$ cat src/rtl/hr_window_ctrl.sv
// Heart-rate measurement window sequencer: counts beats over a tick-based window,
// publishes a saturated BPM figure and raises a sticky alarm on missing beats.
module hr_window_ctrl #(
    parameter int WINDOW_TICKS  = 10000,
    parameter int TIMEOUT_TICKS = 3000,
    parameter int BPM_MULT      = 6,
    parameter int CNT_W         = 8
) (
    input  logic             clk,
    input  logic             rst_n,
    input  logic             tick,
    input  logic             start,
    input  logic             stop,
    input  logic             cont,
    input  logic             beat,
    input  logic             clear_late,
    output logic             busy,
    output logic             bpm_valid,
    output logic [CNT_W-1:0] bpm,
    output logic             time_late
);

    localparam int WIN_W  = (WINDOW_TICKS  > 1) ? $clog2(WINDOW_TICKS)  : 1;
    localparam int GAP_W  = (TIMEOUT_TICKS > 1) ? $clog2(TIMEOUT_TICKS) : 1;
    localparam int PROD_W = CNT_W + 4;

    localparam logic [WIN_W-1:0]  WIN_LAST = WIN_W'(WINDOW_TICKS - 1);
    localparam logic [GAP_W-1:0]  GAP_LAST = GAP_W'(TIMEOUT_TICKS - 1);
    localparam logic [CNT_W-1:0]  CNT_MAX  = '1;
    localparam logic [PROD_W-1:0] MULT_C   = PROD_W'(BPM_MULT);

    typedef enum logic [1:0] {
        S_IDLE,
        S_MEASURE,
        S_REPORT
    } state_t;

    state_t              r_state;
    state_t              w_state_nxt;
    logic [WIN_W-1:0]    r_win_cnt;
    logic [GAP_W-1:0]    r_gap_cnt;
    logic [CNT_W-1:0]    r_beat_cnt;
    logic                r_busy;
    logic                r_bpm_valid;
    logic [CNT_W-1:0]    r_bpm;
    logic                r_time_late;

    logic                w_meas;
    logic                w_load;
    logic                w_win_end;
    logic                w_timeout;
    logic                w_beat_inc;
    logic [CNT_W-1:0]    w_beat_total;
    logic [PROD_W-1:0]   w_prod;

    function automatic logic [CNT_W-1:0] sat_bpm(input logic [PROD_W-1:0] prod);
        if (prod > {4'b0000, CNT_MAX})
            return CNT_MAX;
        return prod[CNT_W-1:0];
    endfunction

    always_ff @(posedge clk or negedge rst_n) begin
        if (!rst_n)
            r_state <= S_IDLE;
        else
            r_state <= w_state_nxt;
    end

    // REPORT lasts one cycle and ignores tick, so continuous mode drops one tick per window.
    always_comb begin
        w_state_nxt = r_state;
        w_load      = 1'b0;
        w_win_end   = 1'b0;
        case (r_state)
            S_IDLE: begin
                if (start) begin
                    w_state_nxt = S_MEASURE;
                    w_load      = 1'b1;
                end
            end
            S_MEASURE: begin
                if (stop) begin
                    w_state_nxt = S_IDLE;
                end else if (tick && (r_win_cnt == WIN_LAST)) begin
                    w_state_nxt = S_REPORT;
                    w_win_end   = 1'b1;
                end
            end
            S_REPORT: begin
                if (cont) begin
                    w_state_nxt = S_MEASURE;
                    w_load      = 1'b1;
                end else begin
                    w_state_nxt = S_IDLE;
                end
            end
            default: w_state_nxt = S_IDLE;
        endcase
    end

    assign w_meas       = (r_state == S_MEASURE);
    assign w_timeout    = w_meas && tick && !beat && (r_gap_cnt == GAP_LAST);
    assign w_beat_inc   = w_meas && beat && (r_beat_cnt != CNT_MAX);
    // A beat on the closing tick is folded into the published result.
    assign w_beat_total = r_beat_cnt + CNT_W'(w_beat_inc);
    assign w_prod       = PROD_W'(w_beat_total) * MULT_C;

    always_ff @(posedge clk or negedge rst_n) begin
        if (!rst_n) begin
            r_win_cnt  <= '0;
            r_gap_cnt  <= '0;
            r_beat_cnt <= '0;
        end else if (w_load) begin
            r_win_cnt  <= '0;
            r_gap_cnt  <= '0;
            r_beat_cnt <= '0;
        end else if (w_meas) begin
            if (tick && (r_win_cnt != WIN_LAST))
                r_win_cnt <= r_win_cnt + WIN_W'(1);
            if (beat || w_timeout)
                r_gap_cnt <= '0;
            else if (tick)
                r_gap_cnt <= r_gap_cnt + GAP_W'(1);
            if (w_beat_inc)
                r_beat_cnt <= r_beat_cnt + CNT_W'(1);
        end
    end

    always_ff @(posedge clk or negedge rst_n) begin
        if (!rst_n) begin
            r_busy      <= 1'b0;
            r_bpm_valid <= 1'b0;
            r_bpm       <= '0;
            r_time_late <= 1'b0;
        end else begin
            r_busy      <= (w_state_nxt != S_IDLE);
            r_bpm_valid <= w_win_end;
            if (w_win_end)
                r_bpm <= sat_bpm(w_prod);
            if (w_timeout)
                r_time_late <= 1'b1;
            else if (clear_late || (w_load && (r_state == S_IDLE)))
                r_time_late <= 1'b0;
        end
    end

    assign busy      = r_busy;
    assign bpm_valid = r_bpm_valid;
    assign bpm       = r_bpm;
    assign time_late = r_time_late;

endmodule

$ cat config.mk
export PLATFORM = ihp-sg13g2
export DESIGN_NAME = hr_window_ctrl
export DESIGN_NICKNAME = d
export VERILOG_FILES = /design/src/rtl/hr_window_ctrl.sv
export SDC_FILE = /design/constraint.sdc
export NUM_CORES = 1
export LEC_CHECK = 0
export BUFFER_PORTS_ARGS = -buffer_cell sg13g2_buf_2
export CAP_MARGIN = 20
export CORE_ASPECT_RATIO = 0.7
export CORE_MARGIN = 20
export CORE_UTILIZATION = 54
export DETAILED_ROUTE_END_ITERATION = 7
export PLACE_DENSITY = 0.81
export SETUP_SLACK_MARGIN = 0.4
export SLEW_MARGIN = 20
export SYNTH_ARGS = -nofsm -noshare
export SYNTH_HDL_FRONTEND = slang
export SYNTH_SLANG_ARGS = --single-unit
$ cat constraint.sdc
create_clock -name clk -period 1.4 [get_ports clk]
set_input_delay 0.28 -clock clk [delete_from_list [all_inputs] [get_ports clk]]
set_output_delay 0.28 -clock clk [all_outputs]
set_load 0.02 [all_outputs]
After elaboration in Yosys (flattened, before gate mapping). Index checks and enable logic that the tools add are counted.

$add $sub $neg: 4. $mul: 1. Magnitude comparators: 1. Equality and inequality tests: 6. Multiplexer cells: 27. Reduce and logical (&&, ||, !) cells: 21.

Operators with widths (count): $mux W12 (4); $mux W14 (3); $mux W8 (5); $add A14 B1 Y14 const B (1); $eq A14 B14 Y1 const B (1); $ne A14 B14 Y1 const B (1); $add A12 B1 Y12 const B (1); $eq A12 B12 Y1 const B (1); $gt A11 B8 Y1 const B (1); $mul A8 B2 Y10 const B (1); $mux W1 (10); $reduce_bool A2 Y1 (5); $add A8 B1 Y8 (1); $add A8 B1 Y8 const B (1); $logic_and A1 B1 Y1 (8); $ne A8 B8 Y1 const B (1); $mux W2 (3); $pmux W2 S3 (1); $reduce_and A2 Y1 (3); $reduce_bool A3 Y1 (1); $eq A2 B1 Y1 const B (1); $eq A2 B2 Y1 const B (1); $logic_not A2 Y1 (1); $logic_or A1 B1 Y1 (2); 2 further kinds (2).

Bits in registers: 47. Input bits: 8. Output and inout port bits: 11. Word-level logic and storage cells: 68.

Logic depth before layout (Yosys ltp). Gate-level depths: netlist of the first run.

Word-level depth: 9. Gate-level depth with buffers: 7. Depth with buffers taken out: 6.

Least setup slack after synthesis of the first run. Ideal clock, no wire load.

Path kind: reg-to-reg. From: register, netlist name bpm_valid. To: register r_bpm[1], in the netlist bpm[1]. Library setup time: 0.123 ns. Arrival time: 1.346 ns. Required time: 1.277 ns. Setup slack: -0.069 ns. Stages on the path, launching flop included: 8. Path buffers: 1. Period minus slack after synthesis: 1.469 ns. Cell sequence: dfrbpq_1 nand3b_1 buf_1 nor4_1 mux2_1 nor4_1 nor3_2 a21oi_1.

RTL lines: end signal: assignment (line 139) `r_bpm <= sat_bpm(w_prod);`; end: declaration (line 45) `logic [CNT_W-1:0] r_bpm;`.

Worst setup path after layout of the first run.
From: register r_win_cnt[3]. To: register r_win_cnt[10].

Cells in the longest elaborated chain, start to end: 4. Elaborated cells on any way between the ends: 8. Classes of those cells: 1 x add/sub; 1 x eq/ne; 3 x mux; 3 x reduce/logical.

Ends and longest elaborated chain: start: declaration (line 40) `logic [WIN_W-1:0] r_win_cnt;`; start signal: assignment (line 119) `r_win_cnt <= r_win_cnt + WIN_W'(1);`; $add A14 B1 Y14 or $ne A14 B14 Y1 (tied branches) (line 119, 118); $mux W14 or $logic_and A1 B1 Y1 (tied branches) (line 118) `if (tick && (r_win_cnt != WIN_LAST))`; $mux W14 or $reduce_bool A2 Y1 (tied branches); $mux W14 or $reduce_and A2 Y1 (tied branches).

Parallel ways exist; a longest one is shown, timed or not. The select of a mux whose other input is x is not followed. A chain may end at the register's enable or synchronous reset.

==> impl_metrics.py, run 1 <==
metrics = {
    "status": {
        "status": "complete, no violations",
    },
    "global_route": {
        "antenna_found_initial": 0,
        "grt_pass1_vias": 2315,
        "gr-usage-metal2_pct": 17.5,
        "overflow": 0,
        "use_metal3_pct": 10.8,
        "grt_util_metal4_pct": 0.211,
        "grt_busiest_layer": "Metal2",
        "grt_max_degree": 9,
        "track_usage_pct": 6.95,
        "grt_pass1_wl_mm": 14.1,
    },
    "route": {
        "num_vias": 2417,
        "drt-pass1-iter-count": 4,
        "wl_per_cell_um": 24.0,
        "drcViolationCount": 0,
        "drt-initial-drc-count": 219,
        "vias_per_cell": 6.23,
        "drtAntennaViolNets": 0,
        "wirelength_mm": 9.32,
    },
    "sta": {
        "clock_skew_ps": 11.3,
        "finalSetupViolations": 0,
        "fmax_mhz": 749,
        "fin_ws_ps": 65.1,
        "finalSetupTns_ps": 0,
        "slew-limit-headroom_pct": 91.5,
        "drv_slew": 0,
        "worstMarginPinSlew_ps": 214,
        "hold_ws_ps": 298,
        "rsz0062_at_grt": "yes",
        "drv_fanout": 0,
        "period_share_pct": 95.3,
        "hold_viol_final": 0,
        "min_period_ps": 1330,
    },
    "worst_setup_path": {
        "critical_path_class": "reg2reg",
        "cp_slowest_cell": "or4_1",
        "endpoint_kind": "register",
        "path_max_fanout": 3,
        "crit_arrival_ps": 1450,
        "cp_top_family": "simple AND/OR/NAND/NOR gates",
        "critPathRequiredTime_ps": 1510,
        "path_cells": "nand4_1, buf_2, or4_1, buf_2, nor2_2, nand3_1, xnor2_1, and2_1",
        "cp_slowest_stage_delay_ps": 240,
        "crit_buf_inv": 2,
        "cpMostUsedCell": "buf_2",
        "critPathLaunchType": "register",
    },
    "floorplanning": {
        "fp-row-count": 19,
        "nWellTaps": 0,
        "start_util_pct": 57.5,
        "die-area_um2": 17300,
        "die_y_um": 116,
        "coreArea_um2": 7790,
        "die_w_um": 149,
        "io_pins": 19,
    },
    "placement": {
        "gp_congestion": 0.464,
        "dp_hpwl_mm": 5.80,
        "dp_cells": 323,
        "placed_cell_area_um2": 4890,
        "dp_slack_ps": -23.4,
        "io_buffers": 18,
    },
    "cts": {
        "cts_tree": "done",
        "cts_max_level": 3,
        "cts_buffers": 9,
        "cts.sink_count": 46,
        "clkTransAtPathRegs_ps": 50,
        "insertion_delay_ps": 230,
        "ctsHoldBuffers": 0,
        "clockBufferDepth": 2,
        "clock-root-buffer": "buf_4",
    },
    "job": {
        "maxCapViolCount": 0,
    },
    "cells_and_area": {
        "final_cell_mix": "buf_1 (64), nor2_1 (34), dfrbpq_1 (31), buf_2 (30), o21ai_1 (21)",
        "final_core_util_pct": 75.1,
        "final_common_cell": "buf_1",
        "fin_area_um2": 5850,
        "n_antenna_cell": 0,
        "synthToLayoutAreaGrowth_pct": 30.7,
        "drive_above_1_share_pct": 28.4,
        "fillCellCount": 321,
        "final_cells": 388,
        "nets": 391,
    },
    "synthesis": {
        "synthesis.area_um2": 4480,
        "yosysTopAreaCellShare_pct": 50.3,
        "syn_area_per_cell_um2": 16.3,
        "yosysWarnings": 1,
        "yosys.area.top_type": "dfrbpq_1",
        "ys_ff_latch": 46,
        "synthesis.nets": 283,
        "synth_area_leaders": "dfrbpq_1 (50%), nor2_1 (6.8%), o21ai_1 (4.3%)",
        "post_synth_num_cell_types": 29,
        "ys_seq_area_share_pct": 50.3,
        "netlist_instances": 275,
    },
    "power": {
        "power_density_nw_per_um2": 487,
        "power_mw": 2.85,
        "power.leakage_nw": 166,
        "peakVddDrop_v": 0.00821,
    },
    "min_path": {
        "hold_path.class": "in2reg",
    },
}
## kinds of logic after synthesis
| family | Yosys count | synth area share, % |
|---|---|---|
| compound gates | 44 | 9.73 |
| xor+xnor | 23 | 7.46 |
| buf+inv | 17 | 2.76 |
| flops | 46 | 50.3 |
| mux | 4 | 1.62 |
| simple gates | 141 | 28.1 |
## repair_timing
action / CTS / global route
endpoints found under the setup margin: 42 / 45
pin swaps: 32 / 34
endpoints found under the hold margin: 0 / 0
resized for setup: 45 / 40
setup buffers: 32 / 17
## final cells by class
cell class                 instances  area (um^2)  area share, %
clock inverter                     2         10.9          0.186
timing repair buffer             104         1060           18.1
clock buffer                      14          167           2.85
sequential                        46         2280           39.0
inverter                          10         58.1          0.992
multi-input combinational        212         2280           38.9
## worst register-to-register path, stage delays in order, from the launching register on
cell	delay, ps
dfrbpq_2	190
nand4_1	170
buf_2	140
or4_1	240
buf_2	100
nor2_2	80
nand3_1	120
xnor2_1	90
and2_1	90
## sequential cells by signal (all words and copies together), names as in the netlist
| name | count |
|---|---|
| r_state | 1 |
| bpm | 8 |
| r_beat_cnt | 8 |
| busy | 1 |
| bpm_valid | 1 |
| r_gap_cnt | 12 |
| r_win_cnt | 14 |
| time_late | 1 |
## synthesized netlist by cell type, drive strengths merged
| cell type | instances |
|---|---|
| buf | 7 |
| nor2 | 42 |
| nor2b | 7 |
| or4 | 2 |
| inv | 10 |
| xnor2 | 10 |
| nand3 | 14 |
| and3 | 1 |
| or2 | 5 |
| and2 | 13 |
| mux2 | 4 |
| nor3 | 7 |
| nand2b | 8 |
| dfrbpq | 46 |
| nand2 | 23 |
| a22oi | 2 |
| a21o | 6 |
| and4 | 2 |
| xor2 | 13 |
| a221oi | 2 |
| nand3b | 6 |
| nor4 | 7 |
| nand4 | 4 |
| o21ai | 21 |
| a21oi | 13 |
## layer usage
layer | vias to the layer above | wire length (um) | share of wire (%)
Metal5 | - | 0 | 0
Metal4 | 0 | 738 | 7.9
Metal3 | 126 | 3840 | 41
Metal2 | 1097 | 4750 | 51
Metal1 | 1194 | - | -
## final timing paths
check	from	end	slack, ps	cells past startpoint
setup / recovery	r_win_cnt[3]$_DFFE_PN0P_	r_win_cnt[10]$_DFFE_PN0P_	70	8
hold / removal	stop	r_state[0]$_DFF_PN0_	300	3
setup reg to reg	r_win_cnt[3]$_DFFE_PN0P_	r_win_cnt[10]$_DFFE_PN0P_	70	8
hold reg to reg	r_gap_cnt[7]$_DFFE_PN0P_	r_gap_cnt[7]$_DFFE_PN0P_	310	1
max in group asynchronous	rst_n	bpm[4]$_DFFE_PN0P_	690	3
min in group asynchronous	rst_n	bpm_valid$_DFF_PN0_	420	2
## power breakdown
group	switching, mW	internal [mW]
clock	0.303	0.281
sequential	0.0224	1.85
combinational	0.212	0.179
Note: power is estimated with default switching activity, not from simulation.
==> run 2, diff against run 1 <==
--- a/config.mk
+++ b/config.mk
@@ -12,6 +12,7 @@
 export CORE_UTILIZATION = 54
 export DETAILED_ROUTE_END_ITERATION = 7
 export PLACE_DENSITY = 0.81
+export REMOVE_ABC_BUFFERS = 1
 export SETUP_SLACK_MARGIN = 0.4
 export SLEW_MARGIN = 20
 export SYNTH_ARGS = -nofsm -noshare
==> run 2 against run 1 <==
Flip-flop and latch count unchanged. Critical endpoint is now bpm[2]$_DFFE_PN0P_. Largest power group unchanged. Final cell count up 3.6%. Maximum frequency fell by 1.1%. Total power fell by 2.6%. First-iteration DRC count shrank 29%. Critical path type unchanged. Clock-buffer cell count down 5. Core utilization is essentially flat. Hold slack got worse by 42 ps. Via count rose by 0.95%. Global-route usage is essentially flat. Sequential power barely moved.
==> impl_metrics.py, run 2 (synthesized netlist as in run 1, its figures left out) <==
metrics = {
    "route": {
        "wirelength_mm": 9.28,
        "wl_per_cell_um": 23.1,
        "drtAntennaViolNets": 0,
        "wl_metal4_um": 602,
        "drt-initial-drc-count": 156,
        "num_vias": 2440,
        "drcViolationCount": 0,
        "vias_per_cell": 6.07,
        "drt-pass1-iter-count": 4,
        "wl_metal3_mm": 3.86,
        "metal2_length_mm": 4.78,
    },
    "global_route": {
        "antenna_found_initial": 0,
        "grt_pass1_vias": 2355,
        "overflow": 0,
        "grt_pass1_wl_mm": 13.9,
        "track_usage_pct": 6.98,
        "grt_max_degree": 9,
    },
    "worst_setup_path": {
        "regToRegSetupSlack_ps": 50,
        "critPathRequiredTime_ps": 1510,
        "crit_buf_inv": 2,
        "cp_slowest_cell": "dfrbpq_2",
        "cp_top_family": "simple AND/OR/NAND/NOR gates",
        "path_cells": "nand3b_1, buf_1, nor4_2, buf_2, mux2_1, and2_1, nor3_2, a21oi_1",
        "worstRegToRegCells": 8,
        "crit_arrival_ps": 1450,
        "crit_path_end": "bpm[2]$_DFFE_PN0P_",
        "worstReg2RegStart": "bpm_valid$_DFF_PN0_",
        "cp.depth": 8,
        "worst_r2r_endpoint": "bpm[2]$_DFFE_PN0P_",
        "critical_path_class": "reg2reg",
        "crit_start": "bpm_valid$_DFF_PN0_",
        "cp_slowest_stage_delay_ps": 200,
        "endpoint_kind": "register",
        "critPathLaunchType": "register",
        "path_max_fanout": 5,
    },
    "placement": {
        "dp_hpwl_mm": 5.61,
        "gp_congestion": 0.469,
        "dp_slack_ps": -76.4,
        "dp_cells": 326,
        "io_buffers": 18,
    },
    "cts": {
        "clockBufferDepth": 2,
        "cts.sink_count": 46,
        "cts_max_level": 3,
        "insertion_delay_ps": 240,
        "clkTransAtPathRegs_ps": 50,
        "cts_tree": "done",
        "clock-root-buffer": "buf_4",
        "cts_buffers": 9,
    },
    "sta": {
        "finalSetupViolations": 0,
        "hold_viol_final": 0,
        "drv_slew": 0,
        "worstMarginPinSlew_ps": 242,
        "fmax_mhz": 741,
        "hold_ws_ps": 256,
        "slew-limit-headroom_pct": 90.4,
        "drv_fanout": 0,
        "clock_skew_ps": 7.05,
        "fin_ws_ps": 50.5,
        "period_share_pct": 96.4,
        "min_period_ps": 1350,
        "rsz0062_at_grt": "yes",
    },
    "job": {
        "maxCapViolCount": 0,
    },
    "cells_and_area": {
        "nets": 410,
        "seq_area_um2": 2280,
        "final_common_cell": "buf_1",
        "max_flop_register": "r_win_cnt",
        "n_antenna_cell": 0,
        "synthToLayoutAreaGrowth_pct": 30.7,
        "final_cell_mix": "buf_1 (74), buf_2 (42), nor2_1 (30), dfrbpq_1 (30), o21ai_1 (21)",
        "largest_reg_flops": 14,
        "multi_input_comb_area_um2": 2310,
        "drive_above_1_share_pct": 30.3,
        "final_core_util_pct": 75.1,
        "final_cells": 402,
        "reg_top3": "r_win_cnt: 14 flops, r_gap_cnt: 12 flops",
        "fillCellCount": 325,
    },
    "floorplanning": {
        "io_pins": 19,
        "coreArea_um2": 7790,
        "die-area_um2": 17300,
        "die_w_um": 149,
        "fp-row-count": 19,
        "die_y_um": 116,
        "start_util_pct": 57.5,
        "nWellTaps": 0,
    },
    "power": {
        "power_mw": 2.78,
        "peakVddDrop_v": 0.00492,
        "power_density_nw_per_um2": 475,
        "power.leakage_nw": 160,
    },
    "min_path": {
        "hold_path.class": "in2reg",
        "worstHoldStart": "clear_late",
    },
    "status": {
        "status": "complete, no violations",
    },
}
-- run 2: cell types whose count changed in the layout (fill, tap and decap cells not counted), moves of 4 or more --
cell / previous run / this run
buf_1: 64 / 74
buf_2: 30 / 42
buf_8: 12 / 4
nor2_1: 34 / 30
nor2_2: 8 / 12
-- run 2: per-layer routing --
metal	vias up	part of all wire, %	track usage (%)
Metal2	1111	51	17.3
Metal5	-	0.39	0
Metal4	3	6.5	0.316
Metal3	94	42	11.0
Metal1	1232	-	-
-- run 2: how the worst min path moves through the flow --
stage,to,cells past startpoint
2_1_floorplan,r_gap_cnt[5]$_DFFE_PN0P_,2
3_3_place_gp,r_gap_cnt[5]$_DFFE_PN0P_,2
3_5_place_dp,r_gap_cnt[5]$_DFFE_PN0P_,2
4_1_cts,time_late$_DFFE_PN0P_,4
5_1_grt,time_late$_DFFE_PN0P_,4
6_report,time_late$_DFFE_PN0P_,4
-- run 2: final cells by class --
class / count / share of cell area, %
Clock buffer: 9 / 2.23
Sequential cell: 46 / 39.0
Timing Repair Buffer: 123 / 18.1
Inverter: 10 / 0.993
Clock inverter: 2 / 0.186
Multi-Input combinational cell: 212 / 39.5
-- run 2: through the flow --
stage / TNS (ps) / instance area, um^2
floorplan: -910 / 4410
global placement: -14.6 / 4870
detailed placement: -344 / 4870
CTS: 0 / 5480
global route: -67.0 / 5850
finish: 0 / 5850
-- run 2: worst register-to-register path, delay by kind of cell, from the launching register on --
family	cells	stage delay, ps
multiplexers	1	170
flip-flops	1	200
AO/OA/AOI/OAI	1	110
AND/OR/NAND/NOR	4	500
buffers and inverters	2	240
-- run 2: power breakdown --
| part | internal [mW] | switching (mW) | total, mW |
|---|---|---|---|
| combinational | 0.161 | 0.209 | 0.370 |
| clock | 0.241 | 0.288 | 0.528 |
| sequential | 1.85 | 0.0257 | 1.88 |
-- run 2: what timing repair did --
action / 4_1_cts / 5_1_grt
hold endpoints to repair: 0 / 0
hold buffers: 0 / 0
resized for setup: 48 / 45
pin swaps: 29 / 48
setup buffers: 38 / 27
endpoints found under the setup margin: 41 / 44
